The PDK used here is ASAP7 with modified .lib files: the timing, capacitance and power values were changed, while the .lef, .gds and wire RC files are unchanged. All results below are for the modified .lib, and differ from what the original PDK gives.

===== config.mk =====
export PLATFORM = asap7
export DESIGN_NAME = acq_multi_channel
export DESIGN_NICKNAME = d
export VERILOG_FILES = /design/src/rtl/acq_multi_channel.sv
export SDC_FILE = /design/constraint.sdc
export NUM_CORES = 1
export LEC_CHECK = 0
export BUFFER_PORTS_ARGS = -buffer_cell BUFx2_ASAP7_75t_R
export CAP_MARGIN = 10
export CORE_MARGIN = 0.5
export CORE_UTILIZATION = 50
export CORNER = WC
export CTS_BUF_LIST = BUFx2_ASAP7_75t_R BUFx4_ASAP7_75t_R BUFx8_ASAP7_75t_R
export DETAILED_ROUTE_END_ITERATION = 12
export PLACE_DENSITY = 0.74
export SLEW_MARGIN = 0
export SYNTH_ARGS = -nofsm -noshare
export SYNTH_HDL_FRONTEND = slang
export SYNTH_SLANG_ARGS = --single-unit
export WC_NLDM_LIB_FILES = /design/modified/asap7sc7p5t_AO_RVT_SS_nldm_211120.lib /design/modified/asap7sc7p5t_INVBUF_RVT_SS_nldm_220122.lib /design/modified/asap7sc7p5t_OA_RVT_SS_nldm_211120.lib /design/modified/asap7sc7p5t_SIMPLE_RVT_SS_nldm_211120.lib /design/modified/asap7sc7p5t_SEQ_RVT_SS_nldm_220123.lib

===== constraint.sdc =====
# times in ps, capacitances in fF
create_clock -name input_acquisition_clk -period 1269 [get_ports input_acquisition_clk]
set_input_delay 190.35 -clock input_acquisition_clk [delete_from_list [all_inputs] [get_ports input_acquisition_clk]]
set_output_delay 190.35 -clock input_acquisition_clk [all_outputs]
set_load 10 [all_outputs]

===== src/rtl/acq_multi_channel.sv =====
// +--------------------------------------------------------------------------+
// | acq_multi_channel: multi-channel threshold hit recorder with ping-pong   |
// | banks and MSB-first serial readout. Optional macro: ACQ_TIMESTAMP_EN.    |
// | Revision: 1.0                                                            |
// +--------------------------------------------------------------------------+
`default_nettype none

module acq_multi_channel #(
  parameter int N_CH     = 4,
  parameter int SAMPLE_W = 7,
  parameter int DEPTH    = 8,
  parameter int TS_W     = 8
) (
  input  logic                     input_acquisition_clk,
  input  logic                     reset,
  input  logic [N_CH*SAMPLE_W-1:0] ch_data,
  input  logic                     sample_valid,
  input  logic [SAMPLE_W-1:0]      threshold,
  input  logic                     shift_en,
  output logic                     serial_out,
  output logic                     frame_sync,
  output logic                     signal_detected,
  output logic                     memorization_completed,
  output logic                     sending_data,
  output logic                     write_bank,
  output logic                     read_bank,
  output logic                     overflow,
  output logic [2:0]               state_reg_FSM
);

  localparam int CH_ID_W = (N_CH > 1) ? $clog2(N_CH) : 1;
  localparam int PTR_W   = $clog2(DEPTH);
`ifdef ACQ_TIMESTAMP_EN
  localparam int TS_EN = 1;
`else
  localparam int TS_EN = 0;
`endif
  localparam int W     = TS_EN * TS_W + CH_ID_W + SAMPLE_W;
  localparam int BIT_W = (W > 1) ? $clog2(W) : 1;

  typedef enum logic [2:0] {
    ST_IDLE   = 3'd0,
    ST_RECORD = 3'd1,
    ST_WAIT   = 3'd2,
    ST_SWAP   = 3'd3
  } state_t;

  state_t             r_state, w_state_nxt;
  logic [PTR_W-1:0]   r_ptr;
  logic               r_wbank, r_sd, r_ovf;
  logic               r_read_active, r_serial, r_fs;
  logic [PTR_W-1:0]   r_word;
  logic [BIT_W-1:0]   r_bit;
  logic [W-1:0]       r_mem [2*DEPTH];

  logic               w_hit, w_wr_en, w_swap, w_drop, w_last_bit;
  logic [CH_ID_W-1:0] w_hit_ch;
  logic [SAMPLE_W-1:0] w_hit_smp;
  logic [W-1:0]       w_entry, w_rd_word;
  logic [PTR_W-1:0]   w_next_word;
  logic [BIT_W-1:0]   w_next_bit, w_rd_bit;
  logic [PTR_W:0]     w_rd_addr;

  // Scan from the top so the lowest channel above threshold wins.
  always_comb begin
    w_hit     = 1'b0;
    w_hit_ch  = '0;
    w_hit_smp = '0;
    for (int k = N_CH - 1; k >= 0; k--) begin
      if (sample_valid && (ch_data[k*SAMPLE_W +: SAMPLE_W] > threshold)) begin
        w_hit     = 1'b1;
        w_hit_ch  = CH_ID_W'(k);
        w_hit_smp = ch_data[k*SAMPLE_W +: SAMPLE_W];
      end
    end
  end

`ifdef ACQ_TIMESTAMP_EN
  logic [TS_W-1:0] r_ts;
  always_ff @(posedge input_acquisition_clk) begin
    if (reset) r_ts <= '0;
    else       r_ts <= r_ts + 1'b1;
  end
  assign w_entry = {r_ts, w_hit_ch, w_hit_smp};
`else
  assign w_entry = {w_hit_ch, w_hit_smp};
`endif

  always_ff @(posedge input_acquisition_clk) begin
    if (reset) r_state <= ST_IDLE;
    else       r_state <= w_state_nxt;
  end

  always_comb begin
    w_state_nxt = r_state;
    w_wr_en     = 1'b0;
    w_swap      = 1'b0;
    w_drop      = 1'b0;
    case (r_state)
      ST_IDLE: begin
        if (w_hit) begin
          w_wr_en     = 1'b1;
          w_state_nxt = ST_RECORD;
        end
      end
      ST_RECORD: begin
        if (w_hit) begin
          w_wr_en = 1'b1;
          if (r_ptr == PTR_W'(DEPTH - 1)) w_state_nxt = ST_SWAP;
        end
      end
      ST_SWAP: begin
        w_drop = w_hit;
        if (!r_read_active) begin
          w_swap      = 1'b1;
          w_state_nxt = ST_IDLE;
        end else begin
          w_state_nxt = ST_WAIT;
        end
      end
      ST_WAIT: begin
        w_drop = w_hit;
        if (!r_read_active) w_state_nxt = ST_SWAP;
      end
      default: w_state_nxt = ST_IDLE;
    endcase
  end

  always_ff @(posedge input_acquisition_clk) begin
    if (reset) begin
      r_ptr   <= '0;
      r_wbank <= 1'b0;
      r_sd    <= 1'b0;
      r_ovf   <= 1'b0;
    end else begin
      r_sd <= w_wr_en;
      if (w_wr_en) r_ptr <= r_ptr + 1'b1;
      if (w_swap) begin
        r_wbank <= ~r_wbank;
        r_ptr   <= '0;
      end
      if (w_drop) r_ovf <= 1'b1;
    end
  end

  always_ff @(posedge input_acquisition_clk) begin
    if (w_wr_en) r_mem[{r_wbank, r_ptr}] <= w_entry;
  end

  always_comb begin
    w_last_bit = (r_word == PTR_W'(DEPTH - 1)) && (r_bit == '0);
    if (r_bit == '0) begin
      w_next_bit  = BIT_W'(W - 1);
      w_next_word = r_word + 1'b1;
    end else begin
      w_next_bit  = r_bit - 1'b1;
      w_next_word = r_word;
    end
    // On a swap the bank being filled becomes the read bank at the same edge.
    if (w_swap) begin
      w_rd_addr = {r_wbank, PTR_W'(0)};
      w_rd_bit  = BIT_W'(W - 1);
    end else begin
      w_rd_addr = {~r_wbank, w_next_word};
      w_rd_bit  = w_next_bit;
    end
  end

  assign w_rd_word = r_mem[w_rd_addr];

  always_ff @(posedge input_acquisition_clk) begin
    if (reset) begin
      r_read_active <= 1'b0;
      r_serial      <= 1'b0;
      r_fs          <= 1'b0;
      r_word        <= '0;
      r_bit         <= '0;
    end else if (w_swap) begin
      r_read_active <= 1'b1;
      r_word        <= '0;
      r_bit         <= BIT_W'(W - 1);
      r_serial      <= w_rd_word[w_rd_bit];
      r_fs          <= 1'b1;
    end else if (r_read_active && shift_en) begin
      if (w_last_bit) begin
        r_read_active <= 1'b0;
        r_serial      <= 1'b0;
        r_fs          <= 1'b0;
      end else begin
        r_word   <= w_next_word;
        r_bit    <= w_next_bit;
        r_serial <= w_rd_word[w_rd_bit];
        r_fs     <= (w_next_bit == BIT_W'(W - 1));
      end
    end
  end

  assign serial_out             = r_serial;
  assign frame_sync             = r_fs;
  assign signal_detected        = r_sd;
  assign memorization_completed = w_swap;
  assign sending_data           = r_read_active | w_swap;
  assign write_bank             = r_wbank;
  assign read_bank              = ~r_wbank;
  assign overflow               = r_ovf;
  assign state_reg_FSM          = r_state;

endmodule

`default_nettype wire


===== asap7_excerpts/config.mk =====
# From asap7/config.mk (excerpt)
# The design's config.mk overrides what is set with ?=.
export DONT_USE_CELLS          = *x1p*_ASAP7* *xp*_ASAP7*
export DONT_USE_CELLS          += SDF* ICG*
export IO_PLACER_H             ?= M4
export IO_PLACER_V             ?= M5
export MIN_ROUTING_LAYER       ?= M2
export MIN_CLK_ROUTING_LAYER   ?= M4
export MAX_ROUTING_LAYER       ?= M7

===== asap7_excerpts/tech.lef =====
# From asap7/lef/asap7_tech_1x_201209.lef (excerpt)
LAYER M1
  TYPE ROUTING ;
  DIRECTION VERTICAL ;
  PITCH 0.036 ;
  WIDTH 0.018 ;
END M1
LAYER M2
  TYPE ROUTING ;
  DIRECTION HORIZONTAL ;
  WIDTH 0.018 ;
  PITCH 0.045 0.036 ;
END M2
LAYER M3
  TYPE ROUTING ;
  DIRECTION VERTICAL ;
  PITCH 0.036 ;
  WIDTH 0.018 ;
END M3
LAYER M4
  TYPE ROUTING ;
  DIRECTION HORIZONTAL ;
  PITCH 0.048 ;
  WIDTH 0.024 ;
END M4
LAYER M5
  TYPE ROUTING ;
  DIRECTION VERTICAL ;
  PITCH 0.048 ;
  WIDTH 0.024 ;
END M5
LAYER M6
  TYPE ROUTING ;
  DIRECTION HORIZONTAL ;
  PITCH 0.064 ;
  WIDTH 0.032 ;
END M6
LAYER M7
  TYPE ROUTING ;
  DIRECTION VERTICAL ;
  PITCH 0.064 ;
  WIDTH 0.032 ;
  TYPE ROUTING ;
  DIRECTION VERTICAL ;
END M7
# From asap7/lef/asap7sc7p5t_28_R_1x_220121a.lef (excerpt)
SITE asap7sc7p5t
  CLASS CORE ;
  SIZE 0.054 BY 0.270 ;
END asap7sc7p5t

===== asap7_excerpts/setRC.tcl =====
# From asap7/setRC.tcl (excerpt)
# kohm/um and fF/um, for estimates until the routed wires are extracted.
set_layer_rc -layer M2 -resistance 4.62311E-02 -capacitance 1.84542E-01
set_layer_rc -layer M3 -resistance 3.63251E-02 -capacitance 1.53955E-01
set_layer_rc -layer M4 -resistance 2.03083E-02 -capacitance 1.89434E-01
set_layer_rc -layer M5 -resistance 1.93005E-02 -capacitance 1.71593E-01
set_layer_rc -layer M6 -resistance 1.18619E-02 -capacitance 1.76146E-01
set_layer_rc -layer M7 -resistance 1.25311E-02 -capacitance 1.47030E-01
set_wire_rc -signal -resistance 3.23151E-02 -capacitance 1.73323E-01
set_wire_rc -clock -resistance 5.13971E-02 -capacitance 1.44549E-01

===== asap7_excerpts/modified/cells.lib =====
/* modified .lib (not the original values) */
/* Excerpt of the modified library that the flow read. Cells: for some kinds of gate, the type with
   the most total area after synthesis of the first run. It also covers part of the worst setup path
   after synthesis of the first run. Some of that path's arcs have their delay table, with only the
   index points near the path's slews and loads. Where several tables fit an arc's edges, the
   slowest sets its delay; tables that set no delay on this path are left out. Further tables are
   examples, with their first few index points only. Units and nominal conditions, the same in each
   file, are given once. Everything else is left out. */
/* /design/modified/asap7sc7p5t_AO_RVT_SS_nldm_211120.lib (modified) */
library (asap7sc7p5t_AO_RVT_SS_nldm_211120) {
  delay_model : table_lookup;
  capacitive_load_unit (1,ff);
  leakage_power_unit : "1pW";
  time_unit : "1ps";
  voltage_unit : "1V";
  nom_voltage : 0.63;
  lu_table_template (delay_template_7x7_x1) {
    variable_1 : input_net_transition;
    variable_2 : total_output_net_capacitance;
  }
  power_lut_template (power_template_7x7_x1) {
    variable_1 : input_transition_time;
    variable_2 : total_output_net_capacitance;
  }
  cell (AO21x1_ASAP7_75t_R) {
    area : 0.08748;
    leakage_power () {
      value : 1084.99;
    }
    pin (Y) {
      direction : output;
      function : "(A1 * A2) + (B)";
      internal_power () {
        related_pin : "B";
        when : "(!A1 * !A2)";
        rise_power (power_template_7x7_x1) {
          index_1 ("5, 10, 20");
          index_2 ("0.72, 1.44, 2.88");
          values ( \
            "0.0602742, 0.0622515, 0.0637626", \
            "0.0585283, 0.060582, 0.0622359", \
            "0.0553182, 0.0571353, 0.059193" \
          );
        }
      }
    }
    pin (A1) {
      direction : input;
      capacitance : 0.632842;
    }
    pin (A2) {
      direction : input;
      capacitance : 0.64975;
    }
    pin (B) {
      direction : input;
      capacitance : 0.650843;
    }
  }
  cell (AO222x2_ASAP7_75t_R) {
    area : 0.17496;
    pin (Y) {
      direction : output;
      function : "(A1 * A2) + (B1 * B2) + (C1 * C2)";
      timing () {
        related_pin : "B2";
        timing_sense : positive_unate;
        timing_type : combinational;
        when : "(A1 * !A2 * B1 * C1 * !C2)";
        cell_fall (delay_template_7x7_x1) {
          index_1 ("80, 160, 320");
          index_2 ("1.44, 2.88");
          values ( \
            "93.9555, 101.819", \
            "111.724, 120.075", \
            "137.335, 146.333" \
          );
        }
      }
    }
    pin (A1) {
      direction : input;
      capacitance : 0.622224;
    }
    pin (A2) {
      direction : input;
      capacitance : 0.585532;
    }
    pin (B1) {
      direction : input;
      capacitance : 0.618445;
    }
    pin (B2) {
      direction : input;
      capacitance : 0.566098;
    }
    pin (C1) {
      direction : input;
      capacitance : 0.67336;
    }
    pin (C2) {
      direction : input;
      capacitance : 0.620016;
    }
  }
}
/* /design/modified/asap7sc7p5t_INVBUF_RVT_SS_nldm_220122.lib (modified) */
library (asap7sc7p5t_INVBUF_RVT_SS_nldm_211120) {
  lu_table_template (delay_template_7x7_x1) {
    variable_1 : input_net_transition;
    variable_2 : total_output_net_capacitance;
  }
  cell (BUFx2_ASAP7_75t_R) {
    area : 0.0729;
    leakage_power () {
      value : 1301.27;
    }
    pin (Y) {
      direction : output;
      function : "A";
      timing () {
        related_pin : "A";
        timing_sense : positive_unate;
        timing_type : combinational;
        cell_fall (delay_template_7x7_x1) {
          index_1 ("20, 40");
          index_2 ("5.76, 11.52");
          values ( \
            "47.3275, 62.4096", \
            "54.6149, 69.5405" \
          );
        }
      }
    }
    pin (A) {
      direction : input;
      capacitance : 0.622995;
    }
  }
  cell (INVx1_ASAP7_75t_R) {
    area : 0.04374;
    leakage_power () {
      value : 777.874;
    }
    pin (Y) {
      direction : output;
      function : "!A";
      timing () {
        related_pin : "A";
        timing_sense : negative_unate;
        timing_type : combinational;
        cell_fall (delay_template_7x7_x1) {
          index_1 ("5, 10, 20");
          index_2 ("5.76, 11.52");
          values ( \
            "40.3255, 74.9024", \
            "42.6673, 77.1757", \
            "47.3919, 81.8859" \
          );
        }
      }
    }
    pin (A) {
      direction : input;
      capacitance : 0.584554;
    }
  }
}
/* /design/modified/asap7sc7p5t_OA_RVT_SS_nldm_211120.lib (modified) */
library (asap7sc7p5t_OA_RVT_SS_nldm_211120) {
  lu_table_template (delay_template_7x7_x1) {
    variable_1 : input_net_transition;
    variable_2 : total_output_net_capacitance;
  }
  power_lut_template (power_template_7x7_x1) {
    variable_1 : input_transition_time;
    variable_2 : total_output_net_capacitance;
  }
  cell (OA211x2_ASAP7_75t_R) {
    area : 0.11664;
    pin (Y) {
      direction : output;
      function : "(A1 * B * C) + (A2 * B * C)";
      timing () {
        related_pin : "B";
        timing_sense : positive_unate;
        timing_type : combinational;
        when : "(A1 * !A2 * C)";
        cell_fall (delay_template_7x7_x1) {
          index_1 ("10, 20, 40, 80");
          index_2 ("1.44, 2.88, 5.76");
          values ( \
            "49.8001, 55.7115, 64.9904", \
            "52.7762, 58.6927, 67.9786", \
            "59.2765, 65.1825, 74.4434", \
            "73.2823, 79.1552, 88.4059" \
          );
        }
      }
    }
    pin (A1) {
      direction : input;
      capacitance : 0.615424;
    }
    pin (A2) {
      direction : input;
      capacitance : 0.654708;
    }
    pin (B) {
      direction : input;
      capacitance : 0.496321;
    }
    pin (C) {
      direction : input;
      capacitance : 0.510212;
    }
  }
  cell (OA21x2_ASAP7_75t_R) {
    area : 0.10206;
    leakage_power () {
      value : 1821.85;
    }
    pin (Y) {
      direction : output;
      function : "(A1 * B) + (A2 * B)";
      internal_power () {
        related_pin : "B";
        when : "(!A1 * A2)";
        rise_power (power_template_7x7_x1) {
          index_1 ("5, 10, 20");
          index_2 ("1.44, 2.88");
          values ( \
            "0.0908516, 0.0948427", \
            "0.0895805, 0.0934309", \
            "0.0874335, 0.0909203" \
          );
        }
      }
    }
    pin (A1) {
      direction : input;
      capacitance : 0.697687;
    }
    pin (A2) {
      direction : input;
      capacitance : 0.738377;
    }
    pin (B) {
      direction : input;
      capacitance : 0.722987;
    }
  }
  cell (OA31x2_ASAP7_75t_R) {
    area : 0.2187;
    pin (Y) {
      direction : output;
      function : "(A1 * B1) + (A2 * B1) + (A3 * B1)";
      timing () {
        related_pin : "A3";
        timing_sense : positive_unate;
        timing_type : combinational;
        cell_fall (delay_template_7x7_x1) {
          index_1 ("20, 40");
          index_2 ("1.44, 2.88, 5.76");
          values ( \
            "36.8674, 41.8513, 49.9663", \
            "41.8296, 46.786, 54.9092" \
          );
        }
      }
    }
    pin (A1) {
      direction : input;
      capacitance : 1.11676;
    }
    pin (A2) {
      direction : input;
      capacitance : 1.12256;
    }
    pin (A3) {
      direction : input;
      capacitance : 1.36556;
    }
    pin (B1) {
      direction : input;
      capacitance : 0.633975;
    }
  }
}
/* /design/modified/asap7sc7p5t_SIMPLE_RVT_SS_nldm_211120.lib (modified) */
library (asap7sc7p5t_SIMPLE_RVT_SS_nldm_211120) {
  lu_table_template (delay_template_7x7_x1) {
    variable_1 : input_net_transition;
    variable_2 : total_output_net_capacitance;
  }
  cell (AND3x1_ASAP7_75t_R) {
    area : 0.08748;
    leakage_power () {
      value : 1311.79;
    }
    pin (Y) {
      direction : output;
      function : "(A * B * C)";
      timing () {
        related_pin : "A";
        timing_sense : positive_unate;
        timing_type : combinational;
        cell_rise (delay_template_7x7_x1) {
          index_1 ("5, 10");
          index_2 ("0.72, 1.44, 2.88");
          values ( \
            "42.7192, 50.4904, 63.9723", \
            "44.3317, 52.0571, 65.5776" \
          );
        }
      }
    }
    pin (A) {
      direction : input;
      capacitance : 0.609021;
    }
    pin (B) {
      direction : input;
      capacitance : 0.567358;
    }
    pin (C) {
      direction : input;
      capacitance : 0.566481;
    }
  }
  cell (MAJx2_ASAP7_75t_R) {
    area : 0.13122;
    leakage_power () {
      value : 2367.77;
    }
    pin (Y) {
      direction : output;
      function : "(A * B) + (A * C) + (B * C)";
      timing () {
        related_pin : "A";
        timing_sense : positive_unate;
        timing_type : combinational;
        cell_rise (delay_template_7x7_x1) {
          index_1 ("5, 10");
          index_2 ("1.44, 2.88");
          values ( \
            "33.2955, 39.4795", \
            "34.8972, 41.0639" \
          );
        }
      }
    }
    pin (A) {
      direction : input;
      capacitance : 0.711526;
    }
    pin (B) {
      direction : input;
      capacitance : 1.33917;
    }
    pin (C) {
      direction : input;
      capacitance : 1.12975;
    }
  }
  cell (NAND2x1_ASAP7_75t_R) {
    area : 0.08748;
    leakage_power () {
      value : 775.124;
    }
    pin (Y) {
      direction : output;
      function : "(!A) + (!B)";
      timing () {
        related_pin : "A";
        timing_sense : negative_unate;
        timing_type : combinational;
        cell_rise (delay_template_7x7_x1) {
          index_1 ("20, 40, 80, 160");
          index_2 ("5.76, 11.52, 23.04");
          values ( \
            "75.4513, 127.813, 232.441", \
            "85.701, 138.218, 243.176", \
            "107.476, 160.152, 264.452", \
            "146.128, 203.196, 307.917" \
          );
        }
      }
    }
    pin (A) {
      direction : input;
      capacitance : 0.887903;
    }
    pin (B) {
      direction : input;
      capacitance : 0.887466;
    }
  }
  cell (NOR2x1_ASAP7_75t_R) {
    area : 0.08748;
    leakage_power () {
      value : 906.195;
    }
    pin (Y) {
      direction : output;
      function : "(!A * !B)";
      timing () {
        related_pin : "A";
        timing_sense : negative_unate;
        timing_type : combinational;
        cell_rise (delay_template_7x7_x1) {
          index_1 ("5, 10, 20");
          index_2 ("0.72, 1.44, 2.88");
          values ( \
            "21.0565, 28.0781, 41.9682", \
            "23.521, 30.5947, 44.5418", \
            "27.7873, 34.9139, 48.9459" \
          );
        }
      }
    }
    pin (A) {
      direction : input;
      capacitance : 0.902597;
    }
    pin (B) {
      direction : input;
      capacitance : 0.917428;
    }
  }
  cell (OR3x1_ASAP7_75t_R) {
    area : 0.08748;
    leakage_power () {
      value : 1057.53;
    }
    pin (Y) {
      direction : output;
      function : "(A) + (B) + (C)";
    }
    pin (A) {
      direction : input;
      capacitance : 0.554671;
    }
    pin (B) {
      direction : input;
      capacitance : 0.516012;
    }
    pin (C) {
      direction : input;
      capacitance : 0.516538;
    }
  }
  cell (OR5x1_ASAP7_75t_R) {
    area : 0.11664;
    pin (Y) {
      direction : output;
      function : "(A) + (B) + (C) + (D) + (E)";
      timing () {
        related_pin : "E";
        timing_sense : positive_unate;
        timing_type : combinational;
        cell_fall (delay_template_7x7_x1) {
          index_1 ("10, 20, 40");
          index_2 ("0.72, 1.44");
          values ( \
            "103.395, 113.61", \
            "106.147, 116.344", \
            "110.587, 120.779" \
          );
        }
      }
    }
    pin (A) {
      direction : input;
      capacitance : 0.487889;
    }
    pin (B) {
      direction : input;
      capacitance : 0.439086;
    }
    pin (C) {
      direction : input;
      capacitance : 0.437526;
    }
    pin (D) {
      direction : input;
      capacitance : 0.438819;
    }
    pin (E) {
      direction : input;
      capacitance : 0.476387;
    }
  }
  cell (TIELOx1_ASAP7_75t_R) {
    area : 0.04374;
    leakage_power () {
      value : 1.28705;
    }
    pin (L) {
      direction : output;
      function : "0";
    }
  }
  cell (XNOR2x2_ASAP7_75t_R) {
    area : 0.16038;
    leakage_power () {
      value : 3050.36;
    }
    pin (Y) {
      direction : output;
      function : "(A * B) + (!A * !B)";
      timing () {
        related_pin : "A";
        timing_sense : positive_unate;
        timing_type : combinational;
        when : "B";
        cell_rise (delay_template_7x7_x1) {
          index_1 ("5, 10, 20");
          index_2 ("1.44, 2.88, 5.76");
          values ( \
            "27.0698, 32.0655, 40.6972", \
            "28.1932, 33.1907, 41.8233", \
            "30.4073, 35.3957, 44.031" \
          );
        }
      }
    }
    pin (A) {
      direction : input;
      capacitance : 1.20894;
    }
    pin (B) {
      direction : input;
      capacitance : 1.15078;
    }
  }
}
/* /design/modified/asap7sc7p5t_SEQ_RVT_SS_nldm_220123.lib (modified) */
library (asap7sc7p5t_SEQ_RVT_SS_nldm_220123) {
  lu_table_template (delay_template_7x7) {
    variable_1 : input_net_transition;
    variable_2 : total_output_net_capacitance;
  }
  power_lut_template (passive_power_template_7x1) {
    variable_1 : input_transition_time;
  }
  cell (DFFHQNx1_ASAP7_75t_R) {
    area : 0.2916;
    leakage_power () {
      value : 2298.22;
    }
    pin (QN) {
      direction : output;
      function : "IQN";
      timing () {
        related_pin : "CLK";
        timing_sense : non_unate;
        timing_type : rising_edge;
        cell_rise (delay_template_7x7) {
          index_1 ("5, 10, 20");
          index_2 ("0.72, 1.44");
          values ( \
            "99.8956, 110.975", \
            "102.516, 113.588", \
            "107.852, 118.917" \
          );
        }
      }
    }
    pin (CLK) {
      direction : input;
      capacitance : 0.535966;
      internal_power () {
        when : "(!D * !QN)";
        fall_power (passive_power_template_7x1) {
          index_1 ("5, 10, 20");
          values ( \
            "0.275294, 0.274011, 0.271512" \
          );
        }
      }
    }
    pin (D) {
      direction : input;
      capacitance : 0.629671;
    }
    ff (IQN,IQNN) {
      clocked_on : "CLK";
      next_state : "!D";
    }
  }
}

(results with the modified .lib)
; ---- Word level (Yosys, flattened, before mapping)
; Memory sizes are Yosys's and may differ from the RTL's.
; Index checks and enable logic that the tools add are counted.
; W data, S select, Z words.
[totals]
ramBits = 144
memories = 1
output_inout_bits = 11
word_cells = 94
register_bits = 19
[op_classes]
n_reduce_logical = 17
eq_ne = 11
mux = 43
bitwise_logic = 3
add_sub_neg = 3
order_cmp = 5
[mem_list]
columns = memory, depth, width, read_ports, rd_clocked_by_memory_dff, write_ports, line
row1 = r_mem, 16, 9, 1, 0, 1, 54  ; logic [W-1:0] r_mem [2*DEPTH];
[op_table]
columns = cell, count
row1 = $gt A7 B7 Y1, 4
row2 = $mux W7, 4
row3 = $mux W4, 6
row4 = $mux W1, 21
row5 = $mux W3, 5
row6 = $pmux W3 S4, 1
row7 = $mux W2, 5
row8 = $ne A2 B2 Y1 const B, 5
row9 = $add A3 B1 Y3 const B, 2
row10 = $eq A3 B2 Y1 const B, 2
row11 = $eq A3 B3 Y1 const B, 2
row12 = $logic_and A1 B1 Y1, 6
row13 = $reduce_and A2 Y1, 3
row14 = $reduce_or A2 Y1, 3
row15 = $lt A4 B5 Y1 const B, 1
row16 = $bmux W1 S4, 1
row17 = $eq A4 B4 Y1 const B, 1
row18 = $logic_not A4 Y1, 1
row19 = $reduce_and A4 Y1, 1
row20 = $reduce_bool A2 Y1, 2
row21 = $sub A4 B1 Y4 const B, 1
row22 = $eq A3 B1 Y1 const B, 1
row23 = $logic_not A3 Y1, 1
row24 = $not A1 Y1, 2
row25 = $or A1 B1 Y1, 1

; ---- Longest topological paths before layout
; Gate-level depths: netlist of the first run.
[logic_depth]
depth_word = 10
mapped_depth = 13

; ---- Worst setup path after synthesis of the first run
; Ideal clock, no wire load.
[synth_path]
path_kind = input to register
from = input port threshold[3]
to = memory r_mem[0][0] (netlist bit)
n_path_buf = 1
slack_ps = 413.9
t_arrival_ps = 812.3
setup_time_ps = 42.8
cell_stages = 9
path_cell_list = INVx1 > AO222x2 > OR5x1 > OA211x2 > OA21x2 > OA31x2 > BUFx2 > NAND2x1 > OA21x2
[synth_between]
elab_chain_cells = 10
elab_cells_between_ends = 20
cone_classes = order compare (4) / mux (12) / reduce/logical (4)
[synth_lines]
columns = element, line
row1 = "start, declared", 18  ; input logic [SAMPLE_W-1:0] threshold,
row2 = $gt A7 B7 Y1, 70  ; if (sample_valid && (ch_data[k*SAMPLE_W +: SAMPLE_W] > threshold)) begin
row3 = $logic_and A1 B1 Y1, 70
row4 = $mux W1 (4 in a row), 70
row5 = $mux W1, "101, 107"
row6 = $mux W1, -
row7 = $mux W1, 147  ; if (w_wr_en) r_mem[{r_wbank, r_ptr}] <= w_entry;
row8 = $mux W1 (not written as such), 147
row9 = "end, declared", 54
; Several ways; a longest one is shown, not always the timed one.

; ---- Use of the excerpt's cells after synthesis of the first run
[synth_cell_usage]
columns = lib_cell, count, total_area_um2
row1 = DFFHQNx1, 162, 47.239
row2 = AO21x1, 193, 16.884
row3 = OA21x2, 148, 15.105
row4 = INVx1, 144, 6.299
row5 = BUFx2, 70, 5.103
row6 = AND3x1, 52, 4.549
row7 = NAND2x1, 49, 4.287
row8 = OA211x2, 16, 1.866
row9 = XNOR2x2, 7, 1.123
row10 = OR3x1, 12, 1.050
row11 = NOR2x1, 9, 0.787
row12 = MAJx2, 4, 0.525
row13 = OR5x1, 3, 0.350
row14 = OA31x2, 1, 0.219
row15 = AO222x2, 1, 0.175
row16 = TIELOx1, 1, 0.044
row17 = types not in the excerpt (29), 222, 27.104
row18 = total, 1094, 132.707

; ---- Worst setup path after synthesis of the first run, arc by arc
; Ideal clock, no wire load.
[synth_launch]
path_kind = input to register
port_arrival_ps = 190.4
[synth_path_arcs]
columns = lib_cell, arc, edges, input_transition_ps, output_load_fF, cell_delay_ps
row1 = INVx1, A to Y, rise to fall, 0.0, 8.43, 54.0
row2 = AO222x2, B2 to Y, fall to fall, 106.0, 0.48, 94.4
row3 = OR5x1, E to Y, fall to fall, 24.3, 0.49, 103.8
row4 = OA211x2, B to Y, fall to fall, 34.0, 2.79, 62.9
row5 = OA21x2, B to Y, fall to fall, 28.9, 3.19, 35.7
row6 = OA31x2, A3 to Y, fall to fall, 24.8, 3.35, 44.4
row7 = BUFx2, A to Y, fall to fall, 30.5, 8.57, 58.5
row8 = NAND2x1, A to Y, fall to rise, 51.1, 7.64, 108.8
row9 = OA21x2, A1 to Y, rise to rise, 172.5, 0.63, 59.5
[synth_path_end]
t_arrival_ps = 812.3
t_required_ps = 1226.2
slack_ps = 413.9

(results with the modified .lib)
==> impl_metrics.toml, run 1 <==
[clock_tree]
cts_resized = 0
cts_hold_buf = 0
cts_buffer_depth = 2
cts.sinks = 162
worstSkewPairLatency_ps = 135
cts_root_buf = "BUFx4"
h-tree-depth = 4
numCtsBuffers = 17
cts_setup_buffers = 0
cts_tree = "done"
clkTransAtPathRegs_ps = 33

[worst_hold_path]
holdPathStages = 2
min_path_type = "primary input to flop"

[sta]
final-setup-viol-count = 0
max_freq_mhz = 937
skew_ps = 10.0
tightest_slew_ps = 239
slew_headroom_pct = 25.5
drv_slew = 0
post-route-period-util_pct = 84.1
period_minus_slack_ps = 1067
finalSetupTns_ps = 0
final_hold_viol_count = 0
rsz0062_at_grt = "false"

[layout]
layout.cells.non_filler = 1241
regArea_um2 = 47.2
fillers = 1331
postLayoutCoreUtil_pct = 53.5
drive_gt1_share_pct = 32.6
final_area_um2 = 141
multi_input_area_um2 = 73.2
n_antenna_cell = 0
nets = 1147
area_growth_pct = 5.88

[setup_path]
critical_path_arrival_ps = 1190
worstSetupPathType = "flop to flop"
startpoint_type = "flop"
r2r_slack_ps = 202
critical-path-slowest-cell = "DFFHQNx1"
cp.required_ps = 1392
ff2ff_path_depth = 10
path_cells = "AND4x1, XNOR2x2, NAND2x1, BUFx3, AO21x1, OAI22x1, OR3x1, AND4x1, OR4x1, AO32x1"
crit_top_cell = "AND4x1"
critPathMaxStageDelay_ps = 183
critPathCaptureType = "flop"
worstPathMaxFanout = 26

[logic_synthesis]
synth-async-reset-ratio_pct = 0
synth_top_cells_by_count = "AO21x1 (193), DFFHQNx1 (162), OA21x2 (148), INVx1 (144), BUFx2 (70)"
synth-seq-cells = 162
syn-cell-area_um2 = 133
synth_nets = 1133
synth_seq_area_share_pct = 35.6
syn_inst = 1094
yosys.area.top_type_share_pct = 35.6
synth_area_leaders = "DFFHQNx1 (36%), AO21x1 (13%), OA21x2 (11%), INVx1 (4.7%), BUFx2 (3.8%)"
yosysMostFrequentCell = "AO21x1"
synth_cell_types = 45
yosysTopAreaCell = "DFFHQNx1"
ys.flop_type = "DFFHQNx1"
syn_area_per_cell_um2 = 0.121
yosysWarnings = 1

[floorplan]
coreArea_um2 = 262
dieArea_um2 = 299
num_io_pins = 50
die_x_um = 17.3
start_util_pct = 50.6
fp.dieH_um = 17.3
row_count = 60

[pwr]
p_leak_nw = 1430
p_sw_share_pct = 42.9
clockPowerShare_pct = 27.2
power_frac_seq_pct = 37.7
ir_worst_vdd_v = 0.00154
pwr-share-comb_pct = 35.1
internal_power_uw = 175
switchingPower_uw = 132
power.density_mw_per_mm2 = 2190

[placed_design]
dpl.hpwl_mm = 2.19
portBuffers = 48
gp_congestion = 0.613
placed_cell_area_um2 = 136
dp_cells = 1209

[route]
wl_m2_mm = 1.19
drc = 0
routed-wl-m3_mm = 1.58
m4_wirelength_um = 367
final_antenna_net_count = 0
wl_per_cell_um = 2.57
vias = 10300
drt-vias-per-instance = 8.29
dr.pass1.iters = 4
drtIter0Drc = 288
wl_mm = 3.19

[global_route]
grtUsageTotal_pct = 12.8
use_m2_pct = 31.9
grt.busiest_layer = "M2"
grt_pass1_vias = 8918
grt_overflow = 0
grt_pass1_wl_mm = 4.83
m4_usage_pct = 2.33
use_m3_pct = 25.8
grt_max_degree = 44

[outcome]
run_status = "finished clean"

[job]
maxCapViolations = 0
-- through the flow --
| stage | setup slack (ps) | hold slack (ps) | power, mW |
|---|---|---|---|
| after floorplan | 414 | 112 | 0.209 |
| after global placement | 237 | 115 | 0.225 |
| after detailed placement | 226 | 120 | 0.226 |
| after CTS | 216 | 79.1 | 0.307 |
| after global routing | 187 | 79.2 | 0.317 |
| final | 202 | 80.8 | 0.308 |
-- power by group through the flow --
stage               Sequential (mW)  Clock, mW  Combinational (mW)
floorplan                     0.115          0              0.0936
global placement              0.119          0               0.106
detailed placement            0.118          0               0.107
CTS                           0.116     0.0834               0.107
global route                  0.117     0.0871               0.113
finish                        0.116     0.0839               0.108
-- sequential cells by signal, indices dropped and copies added, names as in the netlist --
signal           cells
write_bank           1
signal_detected      1
frame_sync           1
r_ptr                3
state_reg_FSM        2
serial_out           1
overflow             1
r_read_active        1
r_word               3
r_bit                4
r_mem              144
-- final timing paths --
check	startpoint	to
setup / recovery	r_bit[0]	serial_out
hold / removal	reset	r_bit[3]
setup reg to reg	r_bit[0]	serial_out
hold reg to reg	r_mem[1][8]	r_mem[1][8]
-- routing by layer --
metal  vias to the layer above  share of wire, %
M7                           -                 0
M6                           0                 0
M5                           0               1.4
M4                          64                12
M3                         770                50
M2                        5595                37
M1                        3854                 -
-- logic make-up (layout without fill, tap and decap cells) --
family	after synthesis	after routing	share of synthesized area (%)
compound gates	497	497	39.9
xor+xnor	9	9	1.09
fa+ha+maj	4	4	0.396
buf+inv	222	249	9.18
flops	162	162	35.6
other cells	1	1	0.0330
simple gates	199	199	13.8
-- worst max-delay path: cells and delay by family (launching register included) --
family | cells | cell delay [ps]
buf+inv | 1 | 97
compound gates | 3 | 130
xor+xnor | 1 | 116
simple gates | 5 | 523
flops | 1 | 183
-- layout make-up --
| cell class | instances | share of cell area, % |
|---|---|---|
| Clock buffer | 17 | 2.06 |
| Clock inverter | 15 | 1.22 |
| Tap cell | 120 | 2.49 |
| Multi-Input combinational cell | 709 | 52.1 |
| Timing Repair Buffer | 71 | 3.87 |
| Inverter | 146 | 4.57 |
| Tie cell | 1 | 0.0311 |
| Sequential cell | 162 | 33.6 |
-- cells in the final DEF (no fill, tap or decap), drive strengths merged, types with 5 or more instances in the layout --
| master | instances |
|---|---|
| NAND2 | 51 |
| NOR2 | 11 |
| AO221 | 26 |
| OR2 | 7 |
| OA211 | 16 |
| OAI21 | 31 |
| AO21 | 194 |
| DFFHQN | 162 |
| OA222 | 5 |
| AND4 | 8 |
| AND2 | 48 |
| XNOR2 | 7 |
| OR3 | 12 |
| BUF | 88 |
| AOI21 | 16 |
| AO22 | 13 |
| OA21 | 148 |
| AO32 | 11 |
| OAI22 | 10 |
| INV | 159 |
| AND3 | 53 |
| OA22 | 15 |
No activity file was read; power rests on OpenSTA's default activity.
==> inputs of run 2 (changes only) <==
- ABC_AREA: unset -> 1
- PLACE_DENSITY: 0.74 -> 0.77
- clock period: 1269 -> 870 ps (I/O delays scaled with it)
(results with the modified .lib)
==> run 2 against run 1 <==
Die area increased by 12%. Global-route usage shrank 0.87 points. Cell count increased by 15%. Non-clock buffer count increased by 48. Via count rose by 6.4%. Cell area is 14% higher. Largest cell class unchanged. Highest routed layer unchanged.
==> impl_metrics.toml, run 2 <==
[outcome]
run_status = "finished clean"

[clock_tree]
h-tree-depth = 4
numCtsBuffers = 17
cts_hold_buf = 0
cts_buffer_depth = 2
worstSkewPairLatency_ps = 136
clkTransAtPathRegs_ps = 31
cts.sinks = 162
cts_resized = 0
cts_tree = "done"
cts_setup_buffers = 0
cts_root_buf = "BUFx4"

[global_route]
grtUsageTotal_pct = 11.9
grt_pass1_wl_mm = 5.05
grt_overflow = 0
use_m3_pct = 24.5
m4_usage_pct = 2.45
use_m2_pct = 28.4
grt_pass1_vias = 9714
grt_max_degree = 37
grt.busiest_layer = "M2"

[setup_path]
startpoint_type = "flop"
cp.required_ps = 973
ff2ff_path_depth = 14
worstSetupPathType = "flop to flop"
critPathCaptureType = "flop"
worstPathMaxFanout = 35
r2r_slack_ps = 36
critical_path_arrival_ps = 937

[logic_synthesis]
synth_nets = 1275
synth_top_cells_by_count = "OAI21x1 (370), INVx1 (205), DFFHQNx1 (162), NOR2x1 (73), OA21x2 (69)"
syn_area_per_cell_um2 = 0.121
synth_cell_types = 39
yosys.area.top_type_share_pct = 31.6
synth_seq_area_share_pct = 31.6
syn-cell-area_um2 = 149
ys.flop_type = "DFFHQNx1"
syn_inst = 1236
yosysWarnings = 1
synth-seq-cells = 162
synth_area_leaders = "DFFHQNx1 (32%), OAI21x1 (29%), INVx1 (6.0%), OA21x2 (4.7%), NOR2x1 (4.3%)"
yosysMostFrequentCell = "OAI21x1"
yosysTopAreaCell = "DFFHQNx1"
synth-async-reset-ratio_pct = 0

[floorplan]
coreArea_um2 = 293
fp.dieH_um = 18.3
die_x_um = 18.3
start_util_pct = 51.0
num_io_pins = 50
dieArea_um2 = 334
row_count = 63

[placed_design]
dp_cells = 1386
portBuffers = 48
placed_cell_area_um2 = 155
dpl.hpwl_mm = 2.22
gp_congestion = 0.569

[sta]
hold_ws_ps = 38.6
slew_headroom_pct = 18.2
tightest_slew_ps = 262
final_hold_viol_count = 0
skew_ps = 9.25
rsz0062_at_grt = "false"
drv_slew = 0
period_minus_slack_ps = 834
finalSetupTns_ps = 0
max_freq_mhz = 1200
post-route-period-util_pct = 95.8
final-setup-viol-count = 0

[layout]
largest_reg_flops = 144
area_growth_pct = 7.22
nets = 1321
drive_gt1_share_pct = 21.6
final_common_cell = "OAI21x1"
n_antenna_cell = 0
layout_common_cells = "OAI21x1 (370), INVx1 (207), DFFHQNx1 (162)"
final_area_um2 = 160
postLayoutCoreUtil_pct = 54.6
reg_top3 = "r_mem (144), r_bit (4)"
largest-register = "r_mem"
layout.cells.non_filler = 1421

[route]
drtIter0Drc = 194
wl_mm = 3.25
final_antenna_net_count = 0
drc = 0
drt-vias-per-instance = 7.70
wl_per_cell_um = 2.29
vias = 10900
dr.pass1.iters = 4

[pwr]
power.density_mw_per_mm2 = 2720
switchingPower_uw = 211
power_frac_seq_pct = 34.5
p_sw_share_pct = 48.4
clockPowerShare_pct = 28.0
ir_worst_vdd_v = 0.00171
pwr-share-comb_pct = 37.5
p_leak_nw = 1630
internal_power_uw = 224

[worst_hold_path]
holdPathStages = 2
min_path_type = "primary input to flop"

[job]
maxCapViolations = 0
[run 2: changes by cell type after synthesis, moves of 16 or more]
cell and change:
NOR2x1 +64, AO221x1 -25, AO21x1 -165, OAI21x1 +339
AND2x2 -36, BUFx3 +16, INVx1 +61, OA21x2 -79
NAND2x1 -16
[run 2: final timing paths]
kind	end	startpoint
hold reg to reg	r_mem[9][3]	r_mem[9][3]
hold / removal	signal_detected	reset
setup reg to reg	serial_out	state_reg_FSM[0]
setup / recovery	serial_out	state_reg_FSM[0]
[run 2: metal layers]
layer / share of wire, % / routed length, µm / up-vias
M3: 50 / 1610 / 691
M1: - / - / 4175
M7: 0 / 0 / -
M4: 12 / 376 / 74
M5: 2.4 / 77 / 0
M2: 36 / 1180 / 6006
M6: 0 / 0 / 0
[run 2: layout make-up]
class                      count  area, µm²
tap                          126       3.67
sequential                   162       47.2
clock buffer                  17       2.90
multi-input combinational    770       84.7
tie                            1     0.0437
clock inverter                15       1.55
timing repair buffer         119       10.5
inverter                     211       9.43
fill                        1492        133
[run 2: cells by family after synthesis]
logic type | Yosys count | synth area share [%]
buffers and inverters | 303 | 11.6
xor gates and xnor gates | 18 | 1.93
adders and majority gates | 3 | 0.264
other | 1 | 0.0293
DFF | 162 | 31.6
AOI/OAI and AO/OA | 532 | 41.1
and+or+nand+nor | 217 | 13.4
[run 2: metrics by stage]
stage | power (mW) | setup slack [ps]
6_report | 0.436 | 36.4
5_1_grt | 0.450 | 7.93
4_1_cts | 0.436 | 9.88
3_5_place_dp | 0.317 | 8.51
3_3_place_gp | 0.315 | 10.6
2_1_floorplan | 0.297 | 2.53
[run 2: worst max-delay path, cell delays in order (launching register included)]
cell,delay [ps]
DFFHQNx1,144
NOR2x1,65
AND2x2,96
NOR2x2,52
BUFx10,61
BUFx2,74
NOR2x1,42
OAI21x1,22
AOI21x1,40
OAI21x1,22
NOR2x1,27
OA21x2,35
NOR2x1,31
OAI21x1,22
AND2x2,43
[run 2: power groups by stage]
stage | combinational, mW | sequential, mW | clock (mW)
3_5_place_dp | 0.162 | 0.155 | 0
4_1_cts | 0.163 | 0.151 | 0.122
5_1_grt | 0.171 | 0.152 | 0.128
3_3_place_gp | 0.160 | 0.155 | 0
6_report | 0.163 | 0.151 | 0.122
2_1_floorplan | 0.144 | 0.154 | 0
==> inputs of run 3 (changes only) <==
- ABC_AREA: 1 -> 0
(results with the modified .lib)
==> run 3 against run 2 <==
Cell count fell by 9.8%. First-iteration DRC count rose by 82%. Sequential share of layout area rose by 3.4 points. Non-clock buffer count fell by 5. Worst setup slack got worse by 12 ps. Combinational power fell by 2%. Via count fell by 4.9%. Global-route usage rose by 0.97 points. Count of clock-buffer cells in the layout did not move. Hold slack got worse by 18 ps. Highest routed layer unchanged.
==> impl_metrics.toml, run 3 (synthesized netlist as in run 1, its figures left out) <==
[route]
drtIter0Drc = 354
routed-wl-m3_mm = 1.57
wl_m2_mm = 1.15
drt-vias-per-instance = 8.12
vias = 10400
dr.pass1.iters = 4
final_antenna_net_count = 0
wl_per_cell_um = 2.48
m4_wirelength_um = 396
drc = 0
wl_mm = 3.17

[setup_path]
rr_endpoint = "serial_out"
worstPathMaxFanout = 17
critPathCaptureType = "flop"
r2r_slack_ps = 25
critical-path-slowest-cell = "DFFHQNx1"
ff2ff_path_depth = 11
worstSetupPathType = "flop to flop"
cp.required_ps = 974
reg2reg_from = "r_bit[3]"
startpoint_type = "flop"
critPathMaxStageDelay_ps = 126
path_cells = "AND4x2, BUFx2, AOI21x1, OR3x1, BUFx2, AO221x1, OA21x2, OA211x2, NOR3x1, OR4x1, AO32x1"
crit_top_cell = "BUFx2"
critical_path_arrival_ps = 949

[sta]
period_minus_slack_ps = 845
final-setup-viol-count = 0
timing.final.ws_setup_ps = 24.5
final_hold_viol_count = 0
rsz0062_at_grt = "false"
slew_headroom_pct = 29.2
tightest_slew_ps = 226
post-route-period-util_pct = 97.2
skew_ps = 10.5
max_freq_mhz = 1180
finalSetupTns_ps = 0
drv_slew = 0
hold_ws_ps = 20.4

[global_route]
grt_max_degree = 54
grt_pass1_wl_mm = 4.89
grt_overflow = 0
grt_pass1_vias = 9333
grtUsageTotal_pct = 12.9

[job]
maxCapViolations = 0

[clock_tree]
cts.sinks = 162
numCtsBuffers = 17
cts_setup_buffers = 0
clkTransAtPathRegs_ps = 31
cts_buffer_depth = 2
worstSkewPairLatency_ps = 136
cts_tree = "done"
h-tree-depth = 4
cts_root_buf = "BUFx4"

[placed_design]
dp_cells = 1252
portBuffers = 48
dpl.hpwl_mm = 2.27
dp_worst_setup_slack_ps = 13.7
placed_cell_area_um2 = 139
gp_congestion = 0.651

[floorplan]
row_count = 60
fp.dieH_um = 17.3
dieArea_um2 = 299
start_util_pct = 50.6
coreArea_um2 = 262
die_x_um = 17.3
num_io_pins = 50

[pwr]
power_uw = 444
ir_worst_vdd_v = 0.00246
power.density_mw_per_mm2 = 3090
p_leak_nw = 1480

[layout]
final_area_um2 = 143
multi_input_area_um2 = 73.3
largest-register = "r_mem"
drive_gt1_share_pct = 35.0
area_growth_pct = 8.13
postLayoutCoreUtil_pct = 54.7
n_antenna_cell = 0
regArea_um2 = 47.2
layout_common_cells = "AO21x1 (192), DFFHQNx1 (162), INVx1 (148), OA21x2 (148), BUFx2 (98)"
final_common_cell = "AO21x1"
reg_top3 = "r_mem (144), r_bit (4)"
largest_reg_flops = 144
nets = 1190
layout.cells.non_filler = 1282
fillers = 1399

[worst_hold_path]
min_to = "r_bit[3]"
min_path_type = "primary input to flop"
hold_start = "reset"
holdPathStages = 2

[outcome]
run_status = "finished clean"
==> run 3: worst max-delay path, delay by kind of cell (launching register included) <==
family	cells	cell delay, ps
simple gates	4	303
flops	1	126
compound gates	5	229
buf+inv	2	152
==> run 3: power breakdown <==
part           switching, mW  leakage [nW]  internal, mW  total (mW)
Clock                 0.0742          54.8        0.0422       0.116
Combinational         0.0915          1080        0.0661       0.159
Sequential            0.0224           338         0.146       0.169
==> run 3: what timing repair did <==
item,in CTS,in global routing
hold endpoints to repair,0,0
endpoints found under the setup margin,0,1
gates resized for setup,0,1
hold buffers,0,0
==> run 3: area by class of cell <==
type,instances,area share (%)
clock buffers,17,2.02
clock inverters,13,0.864
inverters,146,4.47
multi-input cells,709,51.1
flip-flops and latches,162,32.9
well taps,120,2.44
tie cells,1,0.0305
repair buffers,114,6.20
==> run 3: worst max path at each step <==
stage                                 from    endpoint  slack [ps]  cells past startpoint
after detailed placement          r_bit[3]  serial_out          14                     11
after floorplan           state_reg_FSM[1]  serial_out          29                     11
after global placement            r_bit[0]  serial_out          27                     11
after CTS                         r_bit[3]  serial_out           7                     11
after global routing              r_bit[3]  serial_out          12                     11
final                             r_bit[3]  serial_out          25                     11
==> run 3: routing by layer <==
metal / GRT usage, % / part of all wire [%] / vias up
M2: 30.8 / 36 / 5647
M5: 2.63 / 1.8 / 0
M1: - / - / 3938
M7: 0 / 0 / -
M3: 25.8 / 49 / 748
M6: 0 / 0 / 0
M4: 3.66 / 12 / 72
